`src/rtl/mem_arbiter.sv`:
```
// Shares one single-port memory between the fetch and data ports; optional round-robin via ARB_RR_EN.
// Latency: request seen in IDLE at cycle 0 -> mem_en in cycle 1 -> ack in cycle MEM_LAT+2.
// Backpressure: requesters hold req until their one-cycle ack; the non-granted port simply waits.
module mem_arbiter #(
    parameter int ADDR_W  = 32,
    parameter int DATA_W  = 32,
    parameter int MEM_LAT = 2
) (
    input  logic              clock,
    input  logic              reset,
    input  logic              i_req,
    input  logic [ADDR_W-1:0] i_addr,
    output logic [DATA_W-1:0] i_rdata,
    output logic              i_ack,
    input  logic              d_req,
    input  logic              d_we,
    input  logic [ADDR_W-1:0] d_addr,
    input  logic [DATA_W-1:0] d_wdata,
    output logic [DATA_W-1:0] d_rdata,
    output logic              d_ack,
    output logic              busy,
    output logic              mem_en,
    output logic              mem_we,
    output logic [ADDR_W-1:0] mem_addr,
    output logic [DATA_W-1:0] mem_wdata,
    input  logic [DATA_W-1:0] mem_rdata
);

    typedef enum logic [1:0] {
        ST_IDLE  = 2'd0,
        ST_ISSUE = 2'd1,
        ST_WAIT  = 2'd2,
        ST_RESP  = 2'd3
    } state_t;

    localparam logic [3:0] LAT_CNT = 4'(MEM_LAT);

    state_t            state;
    state_t            state_nxt;
    logic [3:0]        cnt;
    logic              gnt_d;
    logic              hold_we;
    logic              any_req;
    logic              pick_d;
    logic              grant_now;
    logic              cap_last;

    logic              busy_nxt;
    logic              mem_en_nxt;
    logic              mem_we_nxt;
    logic [ADDR_W-1:0] mem_addr_nxt;
    logic [DATA_W-1:0] mem_wdata_nxt;
    logic              i_ack_nxt;
    logic              d_ack_nxt;

    assign any_req   = i_req | d_req;
    assign grant_now = (state == ST_IDLE) && any_req;
    assign cap_last  = (state == ST_WAIT) && (cnt == 4'd1);

`ifdef ARB_RR_EN
    logic last_d;

    // Remember which port won the most recent grant (reset: fetch, so data wins the first tie).
    always_ff @(posedge clock or negedge reset) begin
        if (!reset) begin
            last_d <= 1'b0;
        end else if (grant_now) begin
            last_d <= pick_d;
        end
    end

    // On a tie hand the grant to the port that did not win last time.
    always_comb begin
        pick_d = d_req;
        if (d_req && i_req) begin
            pick_d = !last_d;
        end
    end
`else
    // Fixed priority: data always beats fetch.
    always_comb begin
        pick_d = d_req;
    end
`endif

    // State register.
    always_ff @(posedge clock or negedge reset) begin
        if (!reset) begin
            state <= ST_IDLE;
        end else begin
            state <= state_nxt;
        end
    end

    // Next-state: one issue cycle, count out the memory latency, one response cycle.
    always_comb begin
        state_nxt = state;
        case (state)
            ST_IDLE:  if (any_req) state_nxt = ST_ISSUE;
            ST_ISSUE: state_nxt = ST_WAIT;
            ST_WAIT:  if (cnt == 4'd1) state_nxt = ST_RESP;
            ST_RESP:  state_nxt = ST_IDLE;
            default:  state_nxt = ST_IDLE;
        endcase
    end

    // Next values of the registered outputs; the memory command regs double as the holding regs.
    always_comb begin
        busy_nxt      = (state_nxt != ST_IDLE);
        mem_en_nxt    = 1'b0;
        mem_we_nxt    = 1'b0;
        mem_addr_nxt  = '0;
        mem_wdata_nxt = '0;
        i_ack_nxt     = 1'b0;
        d_ack_nxt     = 1'b0;
        if (grant_now) begin
            mem_en_nxt = 1'b1;
            if (pick_d) begin
                mem_we_nxt    = d_we;
                mem_addr_nxt  = d_addr;
                mem_wdata_nxt = d_wdata;
            end else begin
                mem_addr_nxt  = i_addr;
            end
        end
        if (cap_last) begin
            if (gnt_d) begin
                d_ack_nxt = 1'b1;
            end else begin
                i_ack_nxt = 1'b1;
            end
        end
    end

    // Output registers: everything leaving the block comes straight from a flop.
    always_ff @(posedge clock or negedge reset) begin
        if (!reset) begin
            busy      <= 1'b0;
            mem_en    <= 1'b0;
            mem_we    <= 1'b0;
            mem_addr  <= '0;
            mem_wdata <= '0;
            i_ack     <= 1'b0;
            d_ack     <= 1'b0;
        end else begin
            busy      <= busy_nxt;
            mem_en    <= mem_en_nxt;
            mem_we    <= mem_we_nxt;
            mem_addr  <= mem_addr_nxt;
            mem_wdata <= mem_wdata_nxt;
            i_ack     <= i_ack_nxt;
            d_ack     <= d_ack_nxt;
        end
    end

    // Grant bookkeeping, latency counter and read-data capture for the granted port.
    always_ff @(posedge clock or negedge reset) begin
        if (!reset) begin
            gnt_d   <= 1'b0;
            hold_we <= 1'b0;
            cnt     <= 4'd0;
            i_rdata <= '0;
            d_rdata <= '0;
        end else begin
            if (grant_now) begin
                gnt_d   <= pick_d;
                hold_we <= pick_d & d_we;
            end
            if (state == ST_ISSUE) begin
                cnt <= LAT_CNT;
            end else if ((state == ST_WAIT) && (cnt != 4'd0)) begin
                cnt <= cnt - 4'd1;
            end
            // Stores leave both rdata registers untouched.
            if (cap_last && !hold_we) begin
                if (gnt_d) begin
                    d_rdata <= mem_rdata;
                end else begin
                    i_rdata <= mem_rdata;
                end
            end
        end
    end

endmodule

```
`config.mk`:
```
export PLATFORM = asap7
export DESIGN_NAME = mem_arbiter
export DESIGN_NICKNAME = d
export VERILOG_FILES = /design/src/rtl/mem_arbiter.sv
export SDC_FILE = /design/constraint.sdc
export NUM_CORES = 1
export LEC_CHECK = 0
export ABC_AREA = 1
export BUFFER_PORTS_ARGS = -buffer_cell BUFx2_ASAP7_75t_R
export CORE_MARGIN = 1
export CORE_UTILIZATION = 54
export CORNER = BC
export CTS_BUF_LIST = BUFx4_ASAP7_75t_R BUFx8_ASAP7_75t_R
export DETAILED_ROUTE_END_ITERATION = 7
export PLACE_DENSITY_LB_ADDON = 0.25
export SLEW_MARGIN = 20
export SYNTH_ARGS = -nofsm -noshare
export SYNTH_HDL_FRONTEND = slang
export SYNTH_SLANG_ARGS = --single-unit
```
`constraint.sdc`:
```
# times in ps, capacitances in fF
create_clock -name clock -period 240 [get_ports clock]
set_clock_uncertainty 10 [all_clocks]
set_input_delay 24 -clock clock [delete_from_list [all_inputs] [get_ports clock]]
set_output_delay 24 -clock clock [all_outputs]
set_load 5 [all_outputs]
```
==> key figures, run 1 <==
Status
  – Status: finished, final reports clean

Yosys
  – Post-synth top area cell: DFFASRHQNx1
  – Synth warn: 1
  – Register area share after synthesis: 0.4958
  – Synth top area cells: DFFASRHQNx1 50%, NOR3x1 9.5%, NOR2x2 8.2%
  – Cells after synthesis: 681
  – Yosys reg bits: 141
  – Ys async rst share: 1.000
  – Synth unique cells: 26
  – Post-synth top flop: DFFASRHQNx1
  – Syn avg cell area: 0.1583 µm²
  – Share of the synthesized area in the top cell type: 0.4958
  – Post-Synthesis Cell Area: 107.8 µm²

Critical path
  – Critical Path RT: 273 ps
  – Crit path DAT: 247 ps
  – CP startpoint: cnt[0]$_DFFE_PN0P_
  – Largest stage delay, worst path: about 64 ps
  – Startpoint types: register
  – R2r startpoint: cnt[0]$_DFFE_PN0P_
  – Critical Path Most Common Cell: NOR2x2
  – Worst Path Class, Setup: reg2reg
  – Worst r2r dst: d_rdata[6]$_DFFE_PN0P_
  – CP endpoint kind: register
  – Crit-path cells: INVx3, NAND2x2, NOR2x2, NAND3x2, BUFx6f, NOR3x1, BUFx2, NOR2x2
  – FF-to-FF path depth: 8
  – Critical-path top delay cell: DFFASRHQNx1
  – Top fanout value on the critical path: 23
  – Reg-to-reg setup timing slack: around 26 ps

Placed design
  – Placement Cell Area: between 100 and 150 µm²
  – Pre-CTS setup slack: 36.93 ps
  – I/O Buffers: 265
  – Placer Congestion: between 0.5 and 0.6
  – DP Wirelength: 1.677 mm
  – Dpl cells: 1172

Cells and area
  – Fillers: 766
  – Antenna diodes: 0
  – Final Cell Area: 163.6 µm²
  – Area grow syn2layout: 51.78%
  – Post-route non-filler standard cell count: around 1600
  – Fin nets: 1574
  – Share of cells above drive strength 1: 0.5839

Floorplanning
  – # IOs: 266
  – Core area: 197.9 µm²
  – Die area: 260.1 µm²
  – Starting Density: 0.5448
  – FP Rows: 52
  – Die Wd: 16.13 µm
  – Die Span Y: 16.13 µm

Routing
  – DR pass1 iterations: 4
  – DR vias: 8955
  – Total routed wirelength: 2.836 mm
  – DRT antenna net count: 0
  – Via density: 5.748
  – # DRC: 0
  – 1st-iter DRT viols: 217
  – Avg WL per Cell: 1.820 µm

STA
  – Setup-failing EPs final: 0
  – Achievable Freq: 4669 MHz
  – Final setup margin: 25.83 ps
  – Setup TNS: 0 ps
  – Period minus WS final: ~210 ps
  – Hold_ws: 0.8121 ps
  – Final worst-path cycle share: 0.8924
  – Slew at the pin with the worst max-slew slack: approximately 130 ps
  – Hold Violations, Final: 0
  – Final Max Tran Viols: 0
  – Headroom to the max-slew limit: 0.5901
  – RSZ-0062 raised after global routing: no

Power and ir drop
  – Power density cells: ~28000 nW/µm²
  – Leakage: 0.08068 µW
  – Maximum VDD drop: 10.39 mV

CTS
  – Bufs on Longest Clock Path: 2
  – Clock Latency Late Sink: around 58 ps
  – Clock Pin Slew Worst Setup and Hold Paths: 18 ps
  – Clock root cell: BUFx4
  – Clock sinks: roughly 140
  – Post-CTS Setup Bufs: 0
  – Total CTS buffers: 17
  – CTS tree: done
  – CTS H-Tree Depth: 4

Global routing
  – First-pass GRT wire length: 4.114 mm
  – Pin count of the biggest net entering global routing: 65
  – M2 Use GR: 0.2238
  – GR peak layer: M3
  – M3 Use GR: 0.2733
  – All-layer global routing usage: 0.1231
  – M4 usage: 0.06226
  – Total gr overflow: 0
  – Number of global-route vias before repair: 8441

Min path
  – Hold path depth: 5
  – Worst Hold Launch: d_wdata[26]
  – Worst Hold Class: in2reg
  – Hold EP: mem_wdata[26]$_DFF_PN0_

Flow run
  – Max_cap viols: 0
worst max-delay path, delay by kind of cell (launching register included):
family                 cells  cell delay [ps]
buffers and inverters      3               56
flip-flops                 1               64
AND/OR/NAND/NOR            5               59
power by group:
part,internal [µW],switching [µW]
Clock,364,367
Combinational,944,1600
Sequential,1250,126
placed cells by master, fill, tap and decap left out:
master        count
XNOR2x2           1
NOR2x2           61
NAND2x1           7
NAND3x1           1
BUFx2           618
AND2x4            1
NAND2x2           3
INVx3             6
NAND3x2           2
INVx1           140
INVx4             4
BUFx8            16
BUFx4             3
BUFx3            11
NOR3x1           64
OA211x2           1
AOI21x1          65
NOR2x1            7
AO21x1           37
INVx5             4
BUFx6f           11
AND2x2           99
OA21x2            1
TIEHIx1         141
DFFASRHQNx1     141
CKINVDCx5p33      1
INVx2             4
NOR3x2            2
OAI21x1           2
worst max path at each step:
| stage | end | slack (ps) | cells after the start |
|---|---|---|---|
| floorplan | d_rdata[10]$_DFFE_PN0P_ | 55 | 6 |
| CTS | d_rdata[8]$_DFFE_PN0P_ | 29 | 8 |
| global placement | d_rdata[3]$_DFFE_PN0P_ | 40 | 7 |
| global route | d_rdata[1]$_DFFE_PN0P_ | 18 | 8 |
| finish | d_rdata[6]$_DFFE_PN0P_ | 26 | 8 |
| detailed placement | d_rdata[1]$_DFFE_PN0P_ | 37 | 7 |
per-stage QoR:
| stage | utilization | power (µW) |
|---|---|---|
| floorplan | - | 3239 |
| global placement | 0.6741 | 3705 |
| detailed placement | 0.6741 | 3732 |
| CTS | 0.7864 | 4562 |
| global route | 0.8269 | 4773 |
| finish | 0.8269 | 4645 |
kinds of logic after synthesis:
kind of cell    synth area share
simple gates              0.2871
other cells            0.0004057
buf+inv                   0.1106
xor+xnor                0.001488
flops                     0.4958
compound gates            0.1045
cells in the mapped netlist, types with 3 or more instances:
library cell	number
DFFASRHQNx1	141
INVx1	141
AND2x2	99
AOI21x1	65
NOR3x1	64
NOR2x2	61
AO21x1	37
BUFx2	21
BUFx12f	12
NAND2x1	7
NOR2x1	7
BUFx5	5
NAND2x2	3
routing by layer:
layer | share of wire | routed length (µm)
M4 | 0.12 | 349
M2 | 0.29 | 815
M3 | 0.54 | 1537
M6 | 0 | 0
M7 | 0 | 0
M5 | 0.048 | 135
cell type report:
| type | count | area, µm² | area share |
|---|---|---|---|
| multi-input combinational | 354 | 42.38 | 0.2590 |
| clock inverter | 13 | 1.327 | 0.008108 |
| timing repair buffer | 640 | 47.62 | 0.2910 |
| inverter | 146 | 6.546 | 0.04001 |
| sequential | 141 | 53.45 | 0.3267 |
| tie | 141 | 6.167 | 0.03769 |
| clock buffer | 19 | 3.106 | 0.01898 |
| tap | 104 | 3.033 | 0.01853 |
repair_timing:
item,CTS,global route
gates resized for setup,0,0
hold endpoints to repair,166,43
hold buffers,244,110
registers in the layout, indices dropped and copies added (netlist names):
name       count
gnt_d          1
mem_en         1
hold_we        1
busy           1
d_ack          1
i_ack          1
cnt            4
mem_addr      32
i_rdata       32
mem_wdata     32
d_rdata       32
state          2
mem_we         1
(Power assumes the default switching activity.)
==> run 2, diff against run 1 <==
BUFFER_PORTS_ARGS = not set   (was -buffer_cell BUFx2_ASAP7_75t_R)
CORE_UTILIZATION = 65   (was 54)
DONT_BUFFER_PORTS = 1   (was not set)
==> run 2 against run 1 <==
Critical endpoint is now d_rdata[2]$_DFFE_PN0P_; global-route usage grew 0.66 points; count of clock-buffer cells in the layout grew 1; the run now ends with negative hold slack unresolved; routed wire length grew 12%; first-iteration DRC count grew 28%; combinational power shrank 6%; highest routed layer unchanged; flip-flop and latch count is the same; maximum frequency shrank 8.0%; sequential share of layout area grew 3.4 points; die area shrank 15%.
==> key figures, run 2 (same netlist as run 1, synthesis figures left out) <==
CTS
  – Clock sinks: 141 (unchanged)
  – Total CTS buffers: 17 (unchanged)
  – Clock Latency Late Sink: 58 ps (about the same)
  – CTS H-Tree Depth: 4 (unchanged)
  – Clock Pin Slew Worst Setup and Hold Paths: 15 ps (was 18 ps)
  – Bufs on Longest Clock Path: 2 (unchanged)
  – Clock root cell: BUFx4 (unchanged)
  – CTS tree: done (unchanged)

Routing
  – M2 wire length: 756 µm (was 815 µm)
  – Avg WL per Cell: 2.384 µm (was 1.820 µm)
  – DR pass1 iterations: 4 (unchanged)
  – Total routed wirelength: 3.190 mm (was 2.836 mm)
  – DRT antenna net count: 0 (unchanged)
  – Top sig layer: M5 (unchanged)
  – M4 wire length: 447 µm (was 349 µm)
  – 1st-iter DRT viols: 278 (was 217)
  – # DRC: 0 (unchanged)
  – M3 Routed Length: 1.763 mm (was 1.537 mm)
  – DR vias: 8694 (was 8955)
  – Via density: 6.498 (was 5.748)

Floorplanning
  – FP Rows: 47 (was 52)
  – # IOs: 266 (unchanged)
  – Die area: 221.4 µm² (was 260.1 µm²)
  – Starting Density: 0.6610 (was 0.5448)
  – Die Wd: 14.88 µm (was 16.13 µm)
  – Die Span Y: 14.88 µm (was 16.13 µm)
  – Core area: 163.1 µm² (was 197.9 µm²)

STA
  – Final Max Tran Viols: 0 (unchanged)
  – Period minus WS final: 232.8 ps (was 214.2 ps)
  – RSZ-0062 raised after global routing: no (unchanged)
  – Slew at the pin with the worst max-slew slack: 238.0 ps (was 131.2 ps)
  – Final worst-path cycle share: 0.9701 (was 0.8924)
  – Hold_ws: -20.73 ps (was 0.8121 ps)
  – Hold Violations, Final: 10 (was 0)
  – Setup-failing EPs final: 0 (unchanged)
  – Headroom to the max-slew limit: 0.2561 (was 0.5901)
  – Achievable Freq: 4295 MHz (was 4669 MHz)
  – Setup TNS: 0 ps (unchanged)

Power and ir drop
  – Leakage: 0.07137 µW (was 0.08068 µW)
  – Sequential Power Share: 0.306 (was 0.296)
  – Sw frac: 0.4706 (was 0.4501)
  – P_sw: 2133 µW (was 2091 µW)
  – Maximum VDD drop: 10.44 mV (was 10.39 mV)
  – Comb pwr share: 0.528 (was 0.547)
  – Clk network pwr share: 0.166 (was 0.157)
  – Power density cells: 30620 nW/µm² (was 28380 nW/µm²)
  – Internal: 2400 µW (was 2554 µW)

Min path
  – Worst Hold Class: in2reg (unchanged)

Global routing
  – Total gr overflow: 0 (unchanged)
  – Number of global-route vias before repair: 6995 (was 8441)
  – Pin count of the biggest net entering global routing: 79 (was 65)
  – First-pass GRT wire length: 3.641 mm (was 4.114 mm)
  – All-layer global routing usage: 0.1297 (was 0.1231)

Critical path
  – Worst Path Class, Setup: reg2reg (unchanged)
  – Critical Path RT: 272 ps (was 273 ps)
  – Crit path DAT: 265 ps (was 247 ps)
  – CP endpoint kind: register (unchanged)
  – Top fanout value on the critical path: 10 (was 23)
  – Startpoint types: register (unchanged)

Status
  – Failing checks: negative hold slack
  – Status: finished, violations left (was finished, final reports clean)

Cells and area
  – Fin nets: 1364 (was 1574)
  – Area grow syn2layout: 37.33% (was 51.78%)
  – Commonest cells after routing, fill and taps aside: 411 x BUFx2, 141 x DFFASRHQNx1, 141 x TIEHIx1 (was 618 x BUFx2, 141 x DFFASRHQNx1, 141 x TIEHIx1)
  – Share of cells above drive strength 1: 0.5137 (was 0.5839)
  – Most common cell after layout, fill and taps aside: BUFx2 (unchanged)
  – Antenna diodes: 0 (unchanged)
  – Final core occ: 0.9077 (was 0.8269)

Placed design
  – I/O Buffers: 0 (was 265)
  – Placer Congestion: 0.5922 (was 0.5579)
  – DP Wirelength: 1.514 mm (was 1.677 mm)

Flow run
  – Max_cap viols: 0 (unchanged)
-- run 2: changes by cell type in the layout (fill, tap and decap cells not counted), sizes merged --
| cell | previous run | this run |
|---|---|---|
| BUF | 659 | 450 |
| CKINVDC | 1 | 2 |
| INV | 158 | 156 |
-- run 2: worst max-delay path, stage by stage (launching register included) --
cell and delay [ps]:
DFFASRHQNx1 53, NAND2x2 18, NOR2x2 18, NAND3x2 30, BUFx3 29, NOR3x1 12, BUFx2 22, NOR2x2 7
BUFx2 14
-- run 2: power groups by stage --
stage	registers [µW]	clock network, µW	logic, µW
3_5_place_dp	1380	0	1950
5_1_grt	1400	777	2450
4_1_cts	1360	738	2160
3_3_place_gp	1380	0	1920
2_1_floorplan	1370	0	1870
6_report	1390	754	2390
-- run 2: final timing paths --
check | from | end | slack [ps] | cells after the start
worst min register to register | cnt[2]$_DFFE_PN0P_ | cnt[2]$_DFFE_PN0P_ | 48 | 2
worst min-delay path | d_wdata[12] | mem_wdata[12]$_DFF_PN0_ | -21 | 3
worst max register to register | cnt[2]$_DFFE_PN0P_ | d_rdata[2]$_DFFE_PN0P_ | 7 | 8
min in group asynchronous | reset | d_rdata[16]$_DFFE_PN0P_ | 1 | 4
max in group asynchronous | reset | mem_addr[0]$_DFF_PN0_ | 96 | 5
worst max-delay path | cnt[2]$_DFFE_PN0P_ | d_rdata[2]$_DFFE_PN0P_ | 7 | 8
-- run 2: metal layers --
metal	track usage	vias up
M1	-	2999
M2	0.2298	4563
M3	0.2826	924
M4	0.06751	208
M5	0.05449	0
M6	0	0
M7	0	-
-- run 2: cell type report --
class	instances	area, µm²
clock inverters	12	1.487
tie cells	141	6.167
clock buffers	20	3.208
well taps	94	2.741
inverters	146	6.546
flip-flops and latches	141	53.45
fillers	450	15.05
repair buffers	430	32.06
multi-input cells	354	42.38
-- run 2: through the flow --
step	std cells	setup WS, ps	instance area [µm²]	power [µW]
CTS	1112	5.412	131.5	4260
global placement	892	36.62	113.0	3298
floorplan	821	54.82	113.9	3239
global route	1338	1.070	148.0	4623
detailed placement	892	32.18	113.0	3329
finish	1338	7.164	148.0	4533
-- run 2: repair_timing --
action | 4_1_cts | 5_1_grt
endpoints found under the hold margin | 275 | 113
setup buffers | 0 | 2
setup endpoints to repair | 0 | 13
hold buffers | 188 | 224
